**config.mk**
```make
export PLATFORM = asap7
export DESIGN_NAME = ram_arbiter
export DESIGN_NICKNAME = d
export VERILOG_FILES = /design/src/rtl/ram_arb_pkg.sv /design/src/rtl/ram_arbiter_rr_arb2.sv /design/src/rtl/ram_arbiter.sv
export SDC_FILE = /design/constraint.sdc
export NUM_CORES = 1
export LEC_CHECK = 0
export ABC_AREA = 1
export BUFFER_PORTS_ARGS = -buffer_cell BUFx2_ASAP7_75t_R
export CORE_UTILIZATION = 55
export CORNER = WC
export CTS_CLUSTER_SIZE = 40
export DETAILED_ROUTE_END_ITERATION = 6
export GPL_TIMING_DRIVEN = 1
export PLACE_DENSITY = 0.91
export SETUP_SLACK_MARGIN = 5.0
export SYNTH_ARGS = -nofsm -noshare
export SYNTH_HDL_FRONTEND = slang
export SYNTH_SLANG_ARGS = --single-unit
```
**constraint.sdc**
```tcl
# times in ps, capacitances in fF
create_clock -name clk -period 610 [get_ports clk]
set_input_delay 30.5 -clock clk [delete_from_list [all_inputs] [get_ports clk]]
set_output_delay 30.5 -clock clk [all_outputs]
set_load 2 [all_outputs]
```
**src/rtl/ram_arb_pkg.sv**
```systemverilog
// Shared types for the two-requester RAM access controller.
// Optional build macro RAM_ARB_FIXED_PRIO_EN selects fixed A-first priority.
package ram_arb_pkg;

    typedef enum logic [1:0] {
        IDLE    = 2'd0,
        ISSUE   = 2'd1,
        CAPTURE = 2'd2
    } state_t;

    localparam logic REQ_A = 1'b0;
    localparam logic REQ_B = 1'b1;

endpackage

```
**src/rtl/ram_arbiter_rr_arb2.sv**
```systemverilog
// Two-input round-robin picker; purely combinational.
// RAM_ARB_FIXED_PRIO_EN makes A win every tie (last_grant is then ignored).
module rr_arb2
    import ram_arb_pkg::*;
(
    input  logic req_a,
    input  logic req_b,
    input  logic last_grant,
    output logic valid,
    output logic winner
);

`ifdef RAM_ARB_FIXED_PRIO_EN
    logic unused_last_grant;
    assign unused_last_grant = last_grant;
`endif

    // Pick the winner; ties go to whoever was not granted last
    always_comb begin
        valid  = req_a | req_b;
        winner = REQ_A;
        if (req_a && req_b) begin
`ifdef RAM_ARB_FIXED_PRIO_EN
            winner = REQ_A;
`else
            winner = (last_grant == REQ_A) ? REQ_B : REQ_A;
`endif
        end else if (req_b) begin
            winner = REQ_B;
        end
    end

endmodule

```
**src/rtl/ram_arbiter.sv**
```systemverilog
// Shares the single-port data RAM between requester A and requester B.
// Build macro RAM_ARB_FIXED_PRIO_EN switches arbitration to fixed A-first.
module ram_arbiter
    import ram_arb_pkg::*;
#(
    parameter int addr_size = 8,
    parameter int data_size = 8
) (
    input  logic                 clk,
    input  logic                 rst,
    input  logic                 req_a,
    input  logic                 we_a,
    input  logic [addr_size-1:0] addr_a,
    input  logic [data_size-1:0] wdata_a,
    output logic                 gnt_a,
    output logic                 rvalid_a,
    output logic [data_size-1:0] rdata_a,
    input  logic                 req_b,
    input  logic                 we_b,
    input  logic [addr_size-1:0] addr_b,
    input  logic [data_size-1:0] wdata_b,
    output logic                 gnt_b,
    output logic                 rvalid_b,
    output logic [data_size-1:0] rdata_b,
    output logic                 mem_write_en,
    output logic [addr_size-1:0] mem_write_adress,
    output logic [data_size-1:0] mem_data_in,
    output logic                 mem_rd_en,
    output logic [addr_size-1:0] mem_rd_adress,
    input  logic [data_size-1:0] mem_data_out,
    output logic                 busy
);

    state_t state;
    state_t state_next;

    logic last_grant;
    logic cmd_owner;
    logic cmd_we;

    logic arb_valid;
    logic arb_winner;
    logic accept;
    logic capture;

    logic                 sel_we;
    logic [addr_size-1:0] sel_addr;
    logic [data_size-1:0] sel_wdata;

    rr_arb2 u_arb (
        .req_a      (req_a),
        .req_b      (req_b),
        .last_grant (last_grant),
        .valid      (arb_valid),
        .winner     (arb_winner)
    );

    assign sel_we    = (arb_winner == REQ_B) ? we_b    : we_a;
    assign sel_addr  = (arb_winner == REQ_B) ? addr_b  : addr_a;
    assign sel_wdata = (arb_winner == REQ_B) ? wdata_b : wdata_a;

    assign capture = (state == CAPTURE);
    assign busy    = (state != IDLE);

    // Next-state logic; requests are only looked at while idle
    always_comb begin
        state_next = state;
        accept     = 1'b0;
        case (state)
            IDLE: begin
                if (arb_valid) begin
                    state_next = ISSUE;
                    accept     = 1'b1;
                end
            end
            ISSUE:   state_next = cmd_we ? IDLE : CAPTURE;
            CAPTURE: state_next = IDLE;
            default: state_next = IDLE;
        endcase
    end

    // State register
    always_ff @(posedge clk or negedge rst) begin
        if (!rst) begin
            state <= IDLE;
        end else begin
            state <= state_next;
        end
    end

    // Latched command, grant/RAM command registers and read return path
    always_ff @(posedge clk or negedge rst) begin
        if (!rst) begin
            last_grant       <= REQ_B;
            cmd_owner        <= REQ_A;
            cmd_we           <= 1'b0;
            gnt_a            <= 1'b0;
            gnt_b            <= 1'b0;
            rvalid_a         <= 1'b0;
            rvalid_b         <= 1'b0;
            rdata_a          <= '0;
            rdata_b          <= '0;
            mem_write_en     <= 1'b0;
            mem_write_adress <= '0;
            mem_data_in      <= '0;
            mem_rd_en        <= 1'b0;
            mem_rd_adress    <= '0;
        end else begin
            if (accept) begin
                last_grant <= arb_winner;
                cmd_owner  <= arb_winner;
                cmd_we     <= sel_we;
            end
            gnt_a        <= accept && (arb_winner == REQ_A);
            gnt_b        <= accept && (arb_winner == REQ_B);
            mem_write_en <= accept && sel_we;
            mem_rd_en    <= accept && !sel_we;
            mem_write_adress <= (accept && sel_we)  ? sel_addr  : '0;
            mem_data_in      <= (accept && sel_we)  ? sel_wdata : '0;
            mem_rd_adress    <= (accept && !sel_we) ? sel_addr  : '0;
            rvalid_a <= capture && (cmd_owner == REQ_A);
            rvalid_b <= capture && (cmd_owner == REQ_B);
            if (capture && (cmd_owner == REQ_A)) begin
                rdata_a <= mem_data_out;
            end
            if (capture && (cmd_owner == REQ_B)) begin
                rdata_b <= mem_data_out;
            end
        end
    end

endmodule

```
== After elaboration in Yosys (flattened, before gate mapping) ==
Index checks and enable logic that the tools add are counted.

* Reductions and logical operators: 10
* Bitwise gates (word level): 3
* Equal/unequal tests: 3
* Mux-type cells: 14

{| class="wikitable"
|+ Operators by type and width
! operator !! count
|-
| two-way mux 8 bit || 5
|-
| logical AND 1 bit || 7
|-
| two-way mux 1 bit || 6
|-
| two-way mux 2 bit || 2
|-
| case mux 2 bit (2 select lines) || 1
|-
| == test 2 x 1 -> 1 bit (second input constant) || 1
|-
| == test 2 bit (second input constant) || 1
|-
| zero test 2 bit || 1
|-
| inequality test 2 bit (second input constant) || 1
|-
| NOT 1 bit || 2
|-
| nonzero test 2 bit || 1
|-
| zero test 1 bit || 1
|-
| bitwise OR 1 bit || 1
|}

* Register bits after elaboration: 51

== Logic depth before layout (Yosys ltp) ==
Gate-level depths: netlist of the first run.

* Depth after elaboration: 6
* Mapped depth: 6
* Mapped depth without buffers: 5

== Modules after synthesis ==
Synthesis of the first run repeated with hierarchy kept, for this count alone.

* Cells, all modules: 280
* Area total of the unflattened synthesis: 38.899 sq um

{| class="wikitable"
|+ Modules (own cells, without submodules)
! module !! cells an instance !! area each (sq um) !! times used
|-
| ram_arbiter || 277 || 38.637 || 1
|-
| rr_arb2 || 3 || 0.262 || 1
|}

== Worst setup path after synthesis of the first run ==
No wires, ideal clock.

* Kind: register -> register
* Start point: register last_grant
* End point: register mem_write_adress[6]
* Setup time: 13.9 ps
* Data required time: 596.1 ps
* Arrival: 349.4 ps
* Stages on the path, launching flop included: 6
* Path slack: 246.7 ps
* Cell sequence: DFFASRHQNx1 > OAI21x1 > NOR2x1 > OAI21x1 > BUFx12f > NOR2x2

* Longest elaborated chain between the ends: 5
* Elaborated cells between the ends (all ways): 6
* Classes of those cells: mux: 5; reduce/logical: 1

{| class="wikitable"
|+ RTL lines
! item !! line !! text
|-
| from (decl) || ram_arbiter.sv:37 || <nowiki>logic last_grant;</nowiki>
|-
| from (signal assigned) || ram_arbiter.sv:110 || <nowiki>last_grant <= arb_winner;</nowiki>
|-
| two-way mux 1 bit (*) || ram_arbiter_rr_arb2.sv:26 || <nowiki>winner = (last_grant == REQ_A) ? REQ_B : REQ_A;</nowiki>
|-
| two-way mux 1 bit (*) || ram_arbiter_rr_arb2.sv:22 || <nowiki>if (req_a && req_b) begin</nowiki>
|-
| two-way mux 1 bit || ram_arbiter.sv:58 || <nowiki>assign sel_we = (arb_winner == REQ_B) ? we_b : we_a;</nowiki>
|-
| logical AND 1 bit || ram_arbiter.sv:118 || <nowiki>mem_write_adress <= (accept && sel_we) ? sel_addr : '0;</nowiki>
|-
| two-way mux 8 bit (*) || ram_arbiter.sv:118 ||
|-
| to (signal assigned) || ram_arbiter.sv:118 ||
|-
| to (decl) || ram_arbiter.sv:26 || <nowiki>output logic [addr_size-1:0] mem_write_adress,</nowiki>
|}

Mark *: on every way between the ends. The rest lies on a longest branch, timed or not.
A chain may end at the register's enable or synchronous reset.

== Worst setup path after layout of the first run ==
* Start point: register state[0]
* End point: register mem_data_in[3]

* Longest elaborated chain between the ends: 4

{| class="wikitable"
|+ RTL lines
! item !! line !! text
|-
| from (decl) || ram_arbiter.sv:34 || <nowiki>state_t state;</nowiki>
|-
| from (signal assigned) || ram_arbiter.sv:87 || <nowiki>state <= state_next;</nowiki>
|-
| zero test 2 bit || ram_arbiter.sv:69 || <nowiki>case (state)</nowiki>
|-
| two-way mux 1 bit || ram_arbiter.sv:69 ||
|-
| logical AND 1 bit || ram_arbiter.sv:119 || <nowiki>mem_data_in <= (accept && sel_we) ? sel_wdata : '0;</nowiki>
|-
| two-way mux 8 bit || ram_arbiter.sv:119 ||
|-
| to (signal assigned) || ram_arbiter.sv:119 ||
|-
| to (decl) || ram_arbiter.sv:27 || <nowiki>output logic [data_size-1:0] mem_data_in,</nowiki>
|}

Every way passes these cells.

==> results of run 1 <==
[layout by cell type, fill, tap and decap left out, drive strengths merged]
| master | instances |
|---|---|
| INV | 74 |
| TIEHI | 51 |
| AND2 | 9 |
| AOI21 | 3 |
| NOR2 | 42 |
| BUF | 162 |
| OAI21 | 29 |
| DFFASRHQN | 51 |
| NAND2 | 28 |
| AND3 | 3 |
| OR2 | 1 |
[per-layer routing]
layer | up-vias | global-route usage (%) | routed length [um]
M5 | 0 | 2.699 | 25
M6 | 0 | 0 | 0
M2 | 1362 | 14.93 | 190
M1 | 1053 | - | -
M3 | 175 | 19.39 | 360
M7 | - | 0 | 0
M4 | 33 | 5.957 | 107
[final cells by class]
type                    instances  area [um2]  share of cell area [%]
flip-flops and latches         51       19.33                   38.67
multi-input cells             115       11.52                   23.04
repair buffers                154       11.26                   22.51
inverters                      74       3.251                   6.503
tie cells                      51       2.231                   4.462
well taps                      58       1.691                   3.383
clock buffers                   8      0.7144                   1.429
[critical path: stages (launching register included)]
cell and delay, ps:
DFFASRHQNx1 116, NAND2x1 27, AOI21x1 64, OAI21x1 106, BUFx3 86, NOR2x2 20
[Yosys cell counts]
cell and number:
AND3x1 3, BUFx2 7, NOR2x1 34, INVx1 73, TIEHIx1 1, DFFASRHQNx1 51, NAND2x2 1, OAI21x1 29
OR2x2 1, AND2x2 9, AOI21x1 3, NOR2x2 8, BUFx12f 1, INVx2 1, BUFx3 1, NAND2x1 27
[flip-flops by register name (all words and copies together) (netlist names), 2 cells and up]
signal,flops
rdata_b,8
state,2
mem_data_in,8
mem_rd_adress,8
mem_write_adress,8
rdata_a,8
[power by group through the flow]
| stage | sequential (uW) | clock [uW] | combinational [uW] |
|---|---|---|---|
| CTS | 115 | 36.8 | 122 |
| floorplan | 115 | 0 | 81.5 |
| detailed placement | 117 | 0 | 115 |
| global placement | 116 | 0 | 113 |
| global route | 116 | 38.8 | 129 |
| finish | 114 | 36.5 | 122 |
[worst max-delay path by stage]
stage	start	end	slack [ps]	cells after the start
floorplan	last_grant	mem_write_adress[6]	247	5
global placement	state[0]	mem_data_in[1]	179	5
detailed placement	state[0]	mem_data_in[3]	167	5
CTS	state[0]	mem_data_in[3]	164	5
global route	state[0]	mem_data_in[3]	148	5
finish	state[0]	mem_data_in[3]	166	5
[logic make-up (layout without fill, tap and decap cells)]
kind of cell,after synthesis,count (layout),share of synthesized area (%)
and+or+nand+nor,83,83,22.24
AOI/OAI and AO/OA,32,32,10.66
DFF,51,51,55.23
other,1,51,0.1249
buffers and inverters,83,236,11.75
[per-stage QoR]
step / setup WS (ps) / power, uW / utilization (%) / hold slack, ps
2_1_floorplan: 246.7 / 196.2 / - / -12.34
3_3_place_gp: 178.6 / 229.0 / 72.37 / 71.31
3_5_place_dp: 167.1 / 232.1 / 72.37 / 72.04
4_1_cts: 164.2 / 273.1 / 79.73 / 0.06825
5_1_grt: 148.1 / 283.7 / 80.44 / 0.1174
6_report: 165.8 / 272.5 / 80.44 / 2.675
[repair_timing]
item                      4_1_cts  5_1_grt
hold buffers                   53        6
hold endpoints to repair       66        6
resized for setup               0        0
==> flow_summary.toml, run 1 <==
[logic_synthesis]
synth_cell_type_count = 16
yosys_warnings = 1
ys_seq_elements = 51
synth_top_area_share_pct = 55.23
synth_area_leaders = "DFFASRHQNx1 55%, OAI21x1 9.7%, INVx1 9.1%, NOR2x1 8.5%, NAND2x1 6.7%"
yosys.area.top_type = "DFFASRHQNx1"
syn_area_per_cell_um2 = 0.1400
ys_seq_area_share_pct = 55.23
syn-cell-area_um2 = 35.01
synthCells = 250

[die]
io_pins = 93
core_area_um2 = 62.15
rows = 29
die_w_um = 9.977
start_util_pct = 56.32
die_h_um = 9.977
die-area_um2 = 99.54

[drt]
dr_total_vias = 2623
drc = 0
ant_nets = 0
avgViaCountPerCell = 5.133
wl_per_cell_um = 1.337
drt_iter0_markers = 28
routed_wl_um = 683
first_pass_iters = 2

[setup_path]
crit_required_ps = 672
startpoint_type = "register"
crit_type = "reg2reg"
r2r_start = "state[0]"
crit_arrival_ps = 506
reg2reg_slack_ps = 166
end_kind = "register"
r2r_end = "mem_data_in[3]"
reg2reg_depth = 5
crit_path_max_fanout = 11

[clocking]
ctsHtreeMaxLevel = 2
clockRootBuffer = "BUFx2"
cts_setup_buffers = 0
clk_latency_ps = 83
clockBufferDepth = 2
numClockSinks = 51
clk_pin_slew_ps = 63
cts_tree = "built"
numCtsBuffers = 5

[power_and_ir_drop]
ir_worst_vdd_mv = 1.819
power_frac_comb_pct = 44.6
powerDensity_mw_per_mm2 = 5450
power.internal_uw = 165.4
pwr-share-clk_pct = 13.4
p_leak_uw = 0.4669
netSwitchingPower_uw = 106.6
seqPwrFrac_pct = 42.0
sw_frac_of_total_pct = 39.12

[flow_run]
max-cap-violations = 0

[hold_path]
holdCritPathClass = "in2reg"
hp-start = "req_b"
hold_end = "state[0]"
hold-path-cell-count = 3

[global_routing]
grtUsageTotal_pct = 8.810
globalRouteOverflowTotal = 0
grt_max_degree = 36
grt_pass1_wl_um = 1122
grt_pass1_vias = 2619

[placed_design]
dpl_cell_area_um2 = 44.98
place.gp.congestion = 0.5182
io_buffer_count = 92
dpl.cell_count = 444
place_hpwl_um = 488.9

[timing]
setup_tns_ps = 0
fin_crit_ps = 444.2
skew_ps = 9.395
setup_viol = 0
tightestPinTransition_ps = 265.3
relSlewSlack_pct = 17.09
hold_violations = 0
drv_slew = 0
rsz0062_at_grt = "no"
timing.final.crit_share_pct = 72.83
fmax_mhz = 2251

[layout]
diodes = 0
num-nets-final = 498
synthToLayoutAreaGrowth_pct = 42.81
layout-drive-gt1-share_pct = 40.18
fin_cells = 511
finish.instance_area_um2 = 49.99
fill_cells = 259

[status]
outcome = "complete, no violations"
(Power assumes the default switching activity.)
==> run 2, diff against run 1 <==
CORE_UTILIZATION = 51   (was 55)
PLACE_DENSITY = 0.86   (was 0.91)
clock period = 420 ps   (was 610 ps; I/O delays follow)
==> flow_summary.toml, run 2 (same netlist as run 1, synthesis figures left out) <==
[placed_design]
dpl.cell_count = 451
io_buffer_count = 92
place.gp.congestion = 0.5356
place_hpwl_um = 525

[layout]
final_cell_mix = "165 x BUFx2, 73 x INVx1, 51 x DFFASRHQNx1, 51 x TIEHIx1, 34 x NOR2x1"
diodes = 0
synthToLayoutAreaGrowth_pct = 45.23
multiInputGateArea_um2 = 11.52
seq_area_um2 = 19.33
fill_cells = 343
num-nets-final = 507
fin_cells = 522
layout-drive-gt1-share_pct = 41.34
final_common_cell = "BUFx2"

[die]
die_w_um = 10.28
rows = 30
start_util_pct = 52.65
core_area_um2 = 66.48
die-area_um2 = 105.8
io_pins = 93
die_h_um = 10.28

[power_and_ir_drop]
pwr-share-clk_pct = 13.9
power.internal_uw = 245.5
sw_frac_of_total_pct = 39.10
power_frac_comb_pct = 44.8
p_leak_uw = 0.4867
ir_worst_vdd_mv = 2.729
seqPwrFrac_pct = 41.2
netSwitchingPower_uw = 157.9
powerDensity_mw_per_mm2 = 7945

[setup_path]
crit_required_ps = 487
reg2reg_slack_ps = 20
crit_path_max_fanout = 24
crit_type = "reg2reg"
crit_arrival_ps = 467
end_kind = "register"
startpoint_type = "register"

[timing]
timing.final.crit_share_pct = 95.13
drv_slew = 0
fmax_mhz = 2503
setup_viol = 0
fin_crit_ps = 399.5
tightestPinTransition_ps = 161.6
setup_tns_ps = 0
hold_violations = 0
rsz0062_at_grt = "no"
skew_ps = 11.65
relSlewSlack_pct = 49.49

[clocking]
ctsHtreeMaxLevel = 2
clockRootBuffer = "BUFx2"
numClockSinks = 51
cts_tree = "built"
clk_latency_ps = 85
numCtsBuffers = 5
clk_pin_slew_ps = 68
clockBufferDepth = 2

[hold_path]
holdCritPathClass = "in2reg"

[flow_run]
max-cap-violations = 0

[drt]
wl_per_cell_um = 1.446
ant_nets = 0
dr_total_vias = 2728
drc = 0
first_pass_iters = 2
routed_wl_um = 755
avgViaCountPerCell = 5.226
drt_iter0_markers = 42

[global_routing]
globalRouteOverflowTotal = 0
grt_pass1_vias = 2736
grt_pass1_wl_um = 1260
grtUsageTotal_pct = 9.097
grt_max_degree = 25

[status]
outcome = "complete, no violations"
-- run 2: changes by cell type in the layout (fill, tap and decap cells not counted) --
cell    before  now
BUFx2      159  165
BUFx8        0    2
BUFx3        2    3
BUFx10       1    0
BUFx5        0    1
-- run 2: stage by stage --
stage	hold WS, ps	utilization, %	cell area, um2	setup slack (ps)	power (uW)
2_1_floorplan	-21.84	-	37.19	56.74	284.9
3_3_place_gp	49.97	68.33	45.43	49.96	334.0
3_5_place_dp	50.34	68.33	45.43	43.13	338.0
4_1_cts	0.4271	76.21	50.67	13.15	403.6
5_1_grt	2.292	76.47	50.84	7.335	420.4
6_report	5.214	76.47	50.84	20.46	403.9
-- run 2: layout make-up --
cell class / count / area share, %
tie cells: 51 / 4.388
repair buffers: 163 / 23.54
inverters: 74 / 6.395
well taps: 60 / 3.441
flip-flops and latches: 51 / 38.03
clock buffers: 8 / 1.549
multi-input cells: 115 / 22.66
-- run 2: repair_timing --
| item | 4_1_cts | 5_1_grt |
|---|---|---|
| hold endpoints to repair | 61 | 3 |
| endpoints found under the setup margin | 0 | 6 |
| hold buffers | 61 | 2 |
| resized for setup | 0 | 3 |
| setup buffers | 0 | 0 |
-- run 2: power by group through the flow --
stage	Clock, uW	Combinational, uW	Sequential [uW]
after floorplan	0	118	167
after global placement	0	165	169
after detailed placement	0	168	170
after CTS	56.8	180	167
after global routing	59.9	191	169
final	56.3	181	167
-- run 2: path summary, 6_finish.rpt --
path                       cells after the start        from                  end
max in group asynchronous                      4         rst           last_grant
hold / removal                                 6   addr_a[4]  mem_write_adress[4]
min in group asynchronous                      4         rst         mem_write_en
setup / recovery                               6  last_grant       mem_data_in[6]
setup reg to reg                               6  last_grant       mem_data_in[6]
hold reg to reg                                1  rdata_a[5]           rdata_a[5]
-- run 2: routing by layer --
layer	share of wire, %	GRT usage [%]	up-vias	routed length [um]
M7	0	0	-	0
M6	0	0	0	0
M5	4.2	3.232	0	32
M4	11	4.416	39	82
M3	52	19.26	184	392
M2	33	17.56	1434	249
M1	-	-	1071	-
-- run 2: worst max-delay path, cell delays in order, from the launching register on --
cell and delay [ps]:
DFFASRHQNx1 123, OAI21x1 56, BUFx5 80, AND2x2 47, NOR2x1 22, NOR2x2 17, BUFx2 30
==> run 3, diff against run 2 <==
CTS_BUF_LIST = BUFx16f_ASAP7_75t_R   (was not set)
==> flow_summary.toml, run 3 (same netlist as run 1, synthesis figures left out) <==
[flow_run]
max-cap-violations = 0

[clocking]
clockRootBuffer = "BUFx16f"
cts_resized = 0
numClockSinks = 51
clockBufferDepth = 2
clk_pin_slew_ps = 17
ctsHtreeMaxLevel = 2
numCtsBuffers = 5
cts_tree = "built"
clk_latency_ps = 56

[placed_design]
dpl_cell_area_um2 = 45.43
place_hpwl_um = 525
io_buffer_count = 92
place.gp.congestion = 0.5356

[timing]
skew_ps = 3.105
timing.final.crit_share_pct = 89.31
setup_viol = 0
relSlewSlack_pct = 49.90
rsz0062_at_grt = "no"
hold_violations = 0
fmax_mhz = 2666
tightestPinTransition_ps = 160.3
drv_slew = 0
fin_crit_ps = 375.1
setup_tns_ps = 0
whs_ps = 3.474

[setup_path]
crit_type = "reg2reg"
cpMaxStageDelayCell = "DFFASRHQNx1"
crit_buf_inv = 1
slowest_delay_ps = 107
crit_arrival_ps = 397
crit_required_ps = 442
critical_path.top_delay_family = "flip-flops"
startpoint_type = "register"
crit_path_max_fanout = 24
cp_cell_sequence = "OAI21x1 > BUFx3 > AND2x2 > NOR2x1 > NOR2x2"
end_kind = "register"

[global_routing]
grtUsageTotal_pct = 7.448
grt_max_degree = 25
grt_pass1_wl_um = 1031
grt_pass1_vias = 2313
globalRouteOverflowTotal = 0

[layout]
layout-drive-gt1-share_pct = 32.00
final_cell_mix = "97 x BUFx2, 74 x INVx1, 51 x DFFASRHQNx1, 51 x TIEHIx1, 34 x NOR2x1"
post-route-util_pct = 71.10
synthToLayoutAreaGrowth_pct = 35.03
final_common_cell = "BUFx2"
num-nets-final = 445
diodes = 0
finish.instance_area_um2 = 47.27

[die]
io_pins = 93
rows = 30
die_h_um = 10.28
start_util_pct = 52.65
die-area_um2 = 105.8
core_area_um2 = 66.48
die_w_um = 10.28

[drt]
avgViaCountPerCell = 5.057
wl_per_cell_um = 1.300
drt_iter0_markers = 32
routed_wl_um = 598
ant_nets = 0
drc = 0
first_pass_iters = 2
dr_total_vias = 2326

[power_and_ir_drop]
p_leak_uw = 0.4470
powerDensity_mw_per_mm2 = 9277
ir_worst_vdd_mv = 4.026

[hold_path]
holdCritPathClass = "in2reg"

[status]
outcome = "complete, no violations"
## run 3: cell type report
type | count | area [um2]
flip-flops and latches | 51 | 19.33
tie cells | 51 | 2.231
clock inverters | 3 | 0.1604
well taps | 60 | 1.750
clock buffers | 5 | 1.604
repair buffers | 101 | 7.421
fillers | 391 | 19.22
inverters | 74 | 3.251
multi-input cells | 115 | 11.52
## run 3: stage by stage
step,std cells,setup slack [ps],power [uW]
3_3_place_gp,451,49.96,334.0
4_1_cts,460,42.76,442.7
5_1_grt,460,26.78,456.2
2_1_floorplan,300,56.74,284.9
6_report,460,44.89,438.5
3_5_place_dp,451,43.13,338.0
## run 3: path summary, 6_finish.rpt
check                                start               end  slack (ps)  cells after the start
max reg2reg                     last_grant    mem_data_in[5]          45                      5
max in group asynchronous              rst  mem_rd_adress[4]         280                      3
min in group asynchronous              rst        rdata_b[0]          11                      2
max                             last_grant    mem_data_in[5]          45                      5
min reg2reg                     rdata_b[3]        rdata_b[3]          82                      1
min                        mem_data_out[0]        rdata_b[0]           3                      3
## run 3: per-layer routing
layer | GRT usage [%] | routed length [um]
M7 | 0 | 0
M2 | 14.53 | 201
M4 | 4.903 | 82
M6 | 0 | 0
M3 | 14.87 | 291
M5 | 2.336 | 23
## run 3: timing repair
item,in CTS,in global routing
setup buffers,0,0
hold buffers,1,0
endpoints found under the setup margin,0,0
hold endpoints to repair,18,0
## run 3: power breakdown
part	switching, uW	internal, uW
Combinational	97.5	68.1
Clock	39.3	65.5
Sequential	22.0	146
## run 3: worst reg2reg max path, stage delays in order, from the launching register on
cell and delay [ps]:
DFFASRHQNx1 107, OAI21x1 56, BUFx3 86, AND2x2 54, NOR2x1 21, NOR2x2 18
